File: config.mk
export PLATFORM = ihp-sg13g2
export DESIGN_NAME = seq_div_rem
export DESIGN_NICKNAME = d
export VERILOG_FILES = /design/src/rtl/div_pkg.sv /design/src/rtl/div_restore_step.sv /design/src/rtl/seq_div_rem.sv
export SDC_FILE = /design/constraint.sdc
export NUM_CORES = 1
export LEC_CHECK = 0
export ABC_AREA = 1
export BUFFER_PORTS_ARGS = -buffer_cell sg13g2_buf_2
export CAP_MARGIN = 20
export CORE_MARGIN = 25
export CORE_UTILIZATION = 60
export DETAILED_ROUTE_END_ITERATION = 8
export PLACE_DENSITY_LB_ADDON = 0.12
export SLEW_MARGIN = 10
export SYNTH_ARGS = -nofsm -noshare
export SYNTH_HDL_FRONTEND = slang
export SYNTH_SLANG_ARGS = --single-unit
File: constraint.sdc
create_clock -name CLK -period 2.65 [get_ports CLK]
set_input_delay 0.6625 -clock CLK [delete_from_list [all_inputs] [get_ports CLK]]
set_output_delay 0.6625 -clock CLK [all_outputs]
set_load 0.03 [all_outputs]
File: src/rtl/div_pkg.sv
// Shared types and sizing helpers for the sequential restoring divider.
package div_pkg;

  localparam int unsigned DIV_STATE_W = 2;

  typedef enum logic [DIV_STATE_W-1:0] {
    DIV_IDLE,
    DIV_CALC,
    DIV_DONE
  } div_state_e;

  // Bits needed to count down from n-1 to 0; never less than one bit.
  function automatic int unsigned clog2(input int unsigned n);
    int unsigned r;
    r = 0;
    while ((32'd1 << r) < n) r++;
    return (r == 0) ? 1 : r;
  endfunction

endpackage

File: src/rtl/div_restore_step.sv
// One restoring-division step: shift in the next dividend bit and trial-subtract the divisor.
module div_restore_step #(
  parameter int unsigned WIDTH = 4
) (
  input  logic [WIDTH-1:0] rem,
  input  logic             next_bit,
  input  logic [WIDTH-1:0] b,
  output logic [WIDTH-1:0] new_rem,
  output logic             q_bit
);

  logic [WIDTH:0]   r_shift;
  logic [WIDTH-1:0] diff;
  logic             borrow;

  assign r_shift = {rem, next_bit};
  assign borrow  = r_shift < {1'b0, b};
  // Without borrow the true difference is below b, so the low WIDTH bits are exact.
  assign diff    = r_shift[WIDTH-1:0] - b;
  assign q_bit   = ~borrow;
  assign new_rem = borrow ? r_shift[WIDTH-1:0] : diff;

endmodule

File: src/rtl/seq_div_rem.sv
// Multi-cycle unsigned divider: one quotient bit per clock, valid/ready on both sides.
module seq_div_rem
  import div_pkg::*;
#(
  parameter int unsigned WIDTH = 4
) (
  input  logic             CLK,
  input  logic             RST,
  input  logic             IN_VALID,
  output logic             IN_READY,
  input  logic [WIDTH-1:0] A,
  input  logic [WIDTH-1:0] B,
  output logic             OUT_VALID,
  input  logic             OUT_READY,
  output logic [WIDTH-1:0] C,
  output logic [WIDTH-1:0] REM,
  output logic             DBZ
);

  localparam int unsigned       CNT_W    = clog2(WIDTH);
  localparam logic [CNT_W-1:0]  CNT_LAST = CNT_W'(WIDTH - 1);

  div_state_e       state_q, state_d;
  logic [WIDTH-1:0] q_q, rem_q, b_q;
  logic [CNT_W-1:0] cnt_q;
  logic [WIDTH-1:0] c_q, rem_out_q;
  logic             dbz_q;

  logic [WIDTH-1:0] step_rem;
  logic             step_bit;
  logic [WIDTH-1:0] q_next;
  logic             calc_last;

  div_restore_step #(
    .WIDTH(WIDTH)
  ) u_step (
    .rem     (rem_q),
    .next_bit(q_q[WIDTH-1]),
    .b       (b_q),
    .new_rem (step_rem),
    .q_bit   (step_bit)
  );

  // Dividend bits shift out the top while quotient bits shift in the bottom.
  if (WIDTH == 1) begin : g_q_one
    assign q_next = step_bit;
  end else begin : g_q_wide
    assign q_next = {q_q[WIDTH-2:0], step_bit};
  end

  assign calc_last = (cnt_q == '0);

  always_ff @(posedge CLK) begin
    if (RST) begin
      state_q <= DIV_IDLE;
    end else begin
      state_q <= state_d;
    end
  end

  always_comb begin
    state_d = state_q;
    case (state_q)
      DIV_IDLE: begin
        if (IN_VALID) state_d = (B == '0) ? DIV_DONE : DIV_CALC;
      end
      DIV_CALC: begin
        if (calc_last) state_d = DIV_DONE;
      end
      DIV_DONE: begin
        if (OUT_READY) state_d = DIV_IDLE;
      end
      default: state_d = DIV_IDLE;
    endcase
  end

  always_comb begin
    IN_READY  = (state_q == DIV_IDLE) && !RST;
    OUT_VALID = (state_q == DIV_DONE);
  end

  always_ff @(posedge CLK) begin
    if (RST) begin
      q_q       <= '0;
      rem_q     <= '0;
      b_q       <= '0;
      cnt_q     <= '0;
      c_q       <= '0;
      rem_out_q <= '0;
      dbz_q     <= 1'b0;
    end else begin
      case (state_q)
        DIV_IDLE: begin
          if (IN_VALID) begin
            b_q <= B;
            if (B == '0) begin
              c_q       <= '1;
              rem_out_q <= A;
              dbz_q     <= 1'b1;
            end else begin
              q_q   <= A;
              rem_q <= '0;
              cnt_q <= CNT_LAST;
            end
          end
        end
        DIV_CALC: begin
          q_q   <= q_next;
          rem_q <= step_rem;
          if (calc_last) begin
            c_q       <= q_next;
            rem_out_q <= step_rem;
            dbz_q     <= 1'b0;
          end else begin
            cnt_q <= cnt_q - CNT_W'(1);
          end
        end
        default: ;
      endcase
    end
  end

  assign C   = c_q;
  assign REM = rem_out_q;
  assign DBZ = dbz_q;

endmodule

==> reports/metrics.yaml, run 1 <==
outcome: "finished clean"
drtIter0Drc: 75
metal3_length_um: 1692
ant_nets: 0
overflow: 0
antenna_found_initial: 0
slew_viol_final: 0
cts_setup_buffers: 0
grt_pass1_wl_um: 7041
drv_fanout: 0
synthCells: 157
yosys.area.top_type_share_pct: 51.57
power_mw: 0.8904
hold_slack_ps: 323.4
dieArea_um2: 12750
grt_usage_pct: 5.132
metal2Wirelength_um: 2449
reg2reg_slack_ps: 1400
cts_resized: 0
synth_area_leaders: "dfrbpq_1 52%, a21oi_1 9.5%, o21ai_1 8.4%"
fin_crit_sh_pct: 60.92
area_delta_synth_final_pct: 18.87
startpoint: "RST"
rsz0062_at_grt: "no"
drive_above_1_share_pct: 18.14
tightest_slew_ps: 225.2
dpl.hpwl_um: 3516
gp_congestion: 0.4739
ys_types: 21
r2r-start: "b_q[0]"
via_per_inst: 5.316
setup_violations: 0
cts_buffer_depth: 2
hp-class: "flip-flop to flip-flop"
grt_max_degree: 9
dpl_worst_slack_ps: 889.1
fin_skew_ps: 10.86
final_area_um2: 2823
syn_avg_cell_area_um2: 15.13
taps: 0
cts_tree: "done"
cts_hold_buffers: 0
crit_type: "input pin to output pin"
drv_cap: 0
ctsRootBufferMaster: "buf_2"
die_y_um: 112.9
reg2reg_depth: 11
path_clk_slew_ps: 70
diodes: 0
syn_area_um2: 2375
routedWlPerCell_um: 19.95
cp-start-kind: "input pin"
powerDensity_nw_per_um2: 315.4
first_pass_iters: 4
period_needed_ps: 1614
boundaryPins: 23
ys_warn_count: 1
grt_pass1_vias: 1190
chipWidth_um: 112.9
cts.sinks: 25
drc: 0
worst_skew_pair.late_latency_ps: 210
critPathCapture: "IN_READY"
hold-path-cell-count: 2
ys_seq_area_share_pct: 51.57
cp_cell_sequence: "buf_2 -> nor2_1 -> buf_2"
num_vias: 1143
cp.arrival_ps: 950
crit_slowest_cell: "buf_2"
final_net_count: 226
p_leak_nw: 71.67
drt_wl_total_um: 4290
critPathCaptureType: "output pin"
dpl-instance-area_um2: 2762
start_util_pct: 62.93
row_count: 16
ys_seq_elements: 25
ir_drop_mv: 4.096
timing.rr.end: "REM[2]"
crit_top_cell: "buf_2"
metal4WireLength_um: 148
cts_max_level: 2
yosysTopAreaCell: "dfrbpq_1"
setup_tns_ps: 0
relSlewSlack_pct: 91.02
crit_path_max_incr_delay_ps: 130
cp.required_ps: 1990
cts_inserted_buffers: 5
fmax_mhz: 619.4
design.core.area_um2: 3774
layout_setup_ws_ps: 1036
final_hold_viol_count: 0
numPortBuffers: 22
cp_max_fo: 5
sequential cells by signal, indices dropped and copies added, names as in the netlist:
name and cells:
cnt_q 2, C 4, b_q 4, q_q 4
rem_q 4, DBZ 1, state_q 2, REM 4
critical path, delay by kind of cell:
| family | cells | cell delay (ps) |
|---|---|---|
| buffers and inverters | 2 | 210 |
| AND/OR/NAND/NOR | 1 | 70 |
layout make-up:
cell class                      instances  area, um^2
Inverter                               18       108.9
Sequential cell                        25        1225
Tie cell                               25       181.4
Clock buffer                            5       45.36
Timing Repair Buffer                   29       250.4
Multi-Input combinational cell        110       996.1
Clock inverter                          3       16.33
Fill cell                             182       950.7
synthesized netlist by cell type (all sizes together):
| library cell | n |
|---|---|
| nor2 | 22 |
| tiehi | 1 |
| nand2b | 1 |
| or4 | 1 |
| o21ai | 22 |
| buf | 3 |
| a221oi | 1 |
| nand2 | 19 |
| a21oi | 25 |
| xnor2 | 5 |
| dfrbpq | 25 |
| nor3 | 2 |
| xor2 | 1 |
| inv | 18 |
| nor2b | 8 |
| nand3 | 3 |
power by group:
part | switching (mW) | total, mW | internal (mW)
clock network | 0.0799 | 0.121 | 0.0413
registers | 0.0194 | 0.588 | 0.568
logic | 0.119 | 0.182 | 0.0624
total | 0.218 | 0.890 | 0.672
cell usage in the layout, fill, tap and decap left out, drive strengths merged:
cell type and n:
nor2 22, xor2 1, xnor2 5, nand2 19, inv 21, nand3 3
dfrbpq 25, tiehi 25, a21oi 25, nand2b 1, nor3 2, buf 34
o21ai 22, nor2b 8, a221oi 1, or4 1
layer usage:
layer	share of wire (%)	track usage (%)	vias up
Metal5	0	0	-
Metal4	3.4	0.2643	0
Metal3	39	7.478	26
Metal2	57	13.55	492
Metal1	-	-	625
kinds of logic after synthesis:
family,share of synthesized area [%]
AO/OA/AOI/OAI,18.56
flip-flops,51.57
buffers and inverters,6.188
XOR/XNOR,3.667
other,0.3056
AND/OR/NAND/NOR,19.71
metrics by stage:
step	std cells	util, %
floorplan	181	-
global placement	207	73.17
detailed placement	207	73.17
CTS	215	74.81
global route	215	74.81
finish	215	74.81
worst min-delay path by stage:
stage                 from      to  slack, ps
global route        b_q[1]  b_q[1]        350
global placement    q_q[2]    C[3]        300
finish                 DBZ     DBZ        320
CTS                 q_q[1]    C[2]        330
detailed placement     DBZ     DBZ        310
floorplan           q_q[0]    C[1]        280
Note: power is estimated with default switching activity, not from simulation.
==> run 2, diff against run 1 <==
--- a/config.mk
+++ b/config.mk
@@ -5,11 +5,11 @@
 export SDC_FILE = /design/constraint.sdc
 export NUM_CORES = 1
 export LEC_CHECK = 0
-export ABC_AREA = 1
+export ABC_AREA = 0
 export BUFFER_PORTS_ARGS = -buffer_cell sg13g2_buf_2
 export CAP_MARGIN = 20
 export CORE_MARGIN = 25
-export CORE_UTILIZATION = 60
+export CORE_UTILIZATION = 57
 export DETAILED_ROUTE_END_ITERATION = 8
 export PLACE_DENSITY_LB_ADDON = 0.12
 export SLEW_MARGIN = 10
==> constraint.sdc (replaced) <==
create_clock -name CLK -period 1.5 [get_ports CLK]
set_input_delay 0.375 -clock CLK [delete_from_list [all_inputs] [get_ports CLK]]
set_output_delay 0.375 -clock CLK [all_outputs]
set_load 0.03 [all_outputs]
==> reports/metrics.yaml, run 2 <==
outcome: "finished clean"  # unchanged
grt_usage_pct: 5.240  # was 5.132%
path_clk_slew_ps: 70  # about the same
ys_seq_elements: 25  # unchanged
powerDensity_nw_per_um2: 485.1  # was 315.4 nW/um^2
synth_xor_area_share_pct: 1.109  # was 3.667%
synth-simple-area-share_pct: 24.53  # was 19.71%
power_mw: 1.489  # was 0.8904 mW
placedCellCount: 218  # was 207
drv_cap: 0  # unchanged
gp_congestion: 0.5016  # was 0.4739
synth_compound_area_share_pct: 18.29  # was 18.56%
yosysTopAreaCell: "dfrbpq_1"  # unchanged
setup_violations: 0  # unchanged
overflow: 0  # unchanged
yosys.area.top_type_share_pct: 46.78  # was 51.57%
fin_util_pct: 71.09  # was 74.81%
dieArea_um2: 13870  # was 12750 um^2
final_hold_viol_count: 0  # unchanged
layout_commonest_cell: "buf_2"  # unchanged
rsz0062_at_grt: "no"  # unchanged
syn_area_um2: 2618  # was 2375 um^2
cts.sinks: 25  # unchanged
num_vias: 1372  # was 1143
cts_setup_buffers: 0  # unchanged
cts_tree: "done"  # unchanged
dpl_worst_slack_ps: 93.50  # was 889.1 ps
cts_inserted_buffers: 5  # unchanged
fmax_mhz: 786.7
cp-start-kind: "flip-flop"  # was input pin
first_pass_iters: 4  # unchanged
period_needed_ps: 1271
synthCells: 168  # was 157
final_area_um2: 3070  # was 2823 um^2
num-fill-cells: 211  # was 182
synthFlopType: "dfrbpq_1"  # unchanged
worst_skew_pair.late_latency_ps: 210  # about the same
slew_viol_final: 0  # unchanged
drt_wl_total_um: 4973  # was 4290 um
grt_max_degree: 9  # unchanged
drv_fanout: 0  # unchanged
dpl.hpwl_um: 4048  # was 3516 um
relSlewSlack_pct: 89.78  # was 91.02%
boundaryPins: 23  # unchanged
startpoint: "rem_q[0]"  # was RST
drc: 0  # unchanged
syn_avg_cell_area_um2: 15.58  # was 15.13 um^2
layout_setup_ws_ps: 228.9  # was 1036 ps
grt_pass1_wl_um: 8215  # was 7041 um
routedWlPerCell_um: 22.00  # was 19.95 um
fin_skew_ps: 7.183  # was 10.86 ps
yosysMostFrequentCell: "dfrbpq_1"
ys_seq_area_share_pct: 46.78  # was 51.57%
drive_above_1_share_pct: 16.37  # was 18.14%
synthMuxAreaShare_pct: 3.465  # was 0%
final_net_count: 237  # was 226
final_cell_count_no_fill: 226  # was 215
fin_crit_sh_pct: 84.74
area_delta_synth_final_pct: 17.26  # was 18.87%
timing.rr.end: "REM[0]"  # was REM[2]
ant_nets: 0  # unchanged
crit_type: "flip-flop to flip-flop"  # was input pin to output pin
chipWidth_um: 117.8  # was 112.9 um
setup_tns_ps: 0  # unchanged
dpl-instance-area_um2: 3008  # was 2762 um^2
critPathCaptureType: "flip-flop"  # was output pin
diodes: 0  # unchanged
final_cell_mix: "27 x buf_2, 25 x dfrbpq_1, 25 x tiehi"  # was 27 x buf_2, 25 x dfrbpq_1, 25 x tiehi, 25 x a21oi_1, 22 x o21ai_1
ctsRootBufferMaster: "buf_2"  # unchanged
synth_comb_area_leader: "simple AND/OR/NAND/NOR gates"  # unchanged
cp_max_fo: 8  # was 5
row_count: 17  # was 16
grt_pass1_vias: 1365  # was 1190
cp.arrival_ps: 1340  # was 950 ps
die_y_um: 117.8  # was 112.9 um
cts_max_level: 2  # unchanged
via_per_inst: 6.071  # was 5.316
numPortBuffers: 22  # unchanged
cts_resized: 0  # unchanged
p_leak_nw: 92.38  # was 71.67 nW
r2r-start: "rem_q[0]"  # was b_q[0]
synth_area_leaders: "dfrbpq_1 47%, a221oi_1 5.5%, a21oi_1 5.2%"  # was dfrbpq_1 52%, a21oi_1 9.5%, o21ai_1 8.4%
hold_slack_ps: 308.0  # was 323.4 ps
reg2reg_depth: 5  # was 11
hp-class: "flip-flop to flip-flop"  # unchanged
cts_buffer_depth: 2  # unchanged
hold-path-cell-count: 2  # unchanged
ir_drop_mv: 3.939  # was 4.096 mV
drtIter0Drc: 105  # was 75
design.core.area_um2: 4318  # was 3774 um^2
reg2reg_slack_ps: 230  # was 1400 ps
cts_hold_buffers: 0  # unchanged
taps: 0  # unchanged
synthTopCellsByCount: "25 x dfrbpq_1, 18 x nand2_1, 15 x a21oi_1, 15 x inv_1, 14 x o21ai_1"  # was 25 x a21oi_1, 25 x dfrbpq_1, 22 x o21ai_1, 19 x nor2_1
antenna_found_initial: 0  # unchanged
tightest_slew_ps: 256.3  # was 225.2 ps
start_util_pct: 60.63  # was 62.93%
ys_warn_count: 1  # unchanged
critPathCapture: "REM[0]"  # was IN_READY
cp.required_ps: 1570  # was 1990 ps
ys_types: 30  # was 21
==> run 2: changes by cell type in the layout (fill, tap and decap cells not counted), moves of 6 or more <==
cell      before  now
nor3_1         2    9
a221oi_1       1   10
a21oi_1       25   15
nor2_1        19    7
nand2b_1       1    7
o21ai_1       22   14
==> run 2: where the power goes <==
group          internal [mW]  total (mW)  switching, mW
logic                  0.104       0.265          0.161
registers              0.971        1.01         0.0349
clock network         0.0731       0.218          0.144
total                   1.15        1.49          0.341
==> run 2: cells by family (layout without fill, tap and decap cells) <==
kind of cell,count (synthesis),after routing
multiplexers,5,5
flip-flops,25,25
buffers and inverters,22,56
other,1,25
AO/OA/AOI/OAI,45,45
AND/OR/NAND/NOR,68,68
XOR/XNOR,2,2
==> run 2: worst min-delay path by stage <==
stage	startpoint	end	slack (ps)
floorplan	q_q[2]	q_q[2]	270
global placement	DBZ	DBZ	290
detailed placement	q_q[2]	q_q[2]	290
CTS	q_q[2]	q_q[2]	310
global route	B[0]	b_q[0]	330
finish	q_q[2]	q_q[2]	310
==> run 2: area by class of cell <==
class | count | area (um^2) | share of cell area (%)
Clock buffer | 5 | 45.36 | 1.478
Clock inverter | 3 | 16.33 | 0.5319
Inverter | 16 | 88.91 | 2.896
Multi-Input combinational cell | 120 | 1241 | 40.43
Sequential cell | 25 | 1225 | 39.89
Tie cell | 25 | 181.4 | 5.910
Timing Repair Buffer | 32 | 272.2 | 8.865
==> run 2: routing by layer <==
layer	track usage (%)	routed length [um]	part of all wire [%]	vias to the layer above
Metal3	8.121	2211	44	57
Metal1	-	-	-	693
Metal4	0	209	4.2	0
Metal5	0	0	0	-
Metal2	13.46	2552	51	622
==> run 2: critical path: stages (launching register included) <==
cell and delay [ps]:
dfrbpq_1 270, nor2b_1 160, o21ai_1 150, a221oi_1 210
mux2_1 220, a221oi_1 130
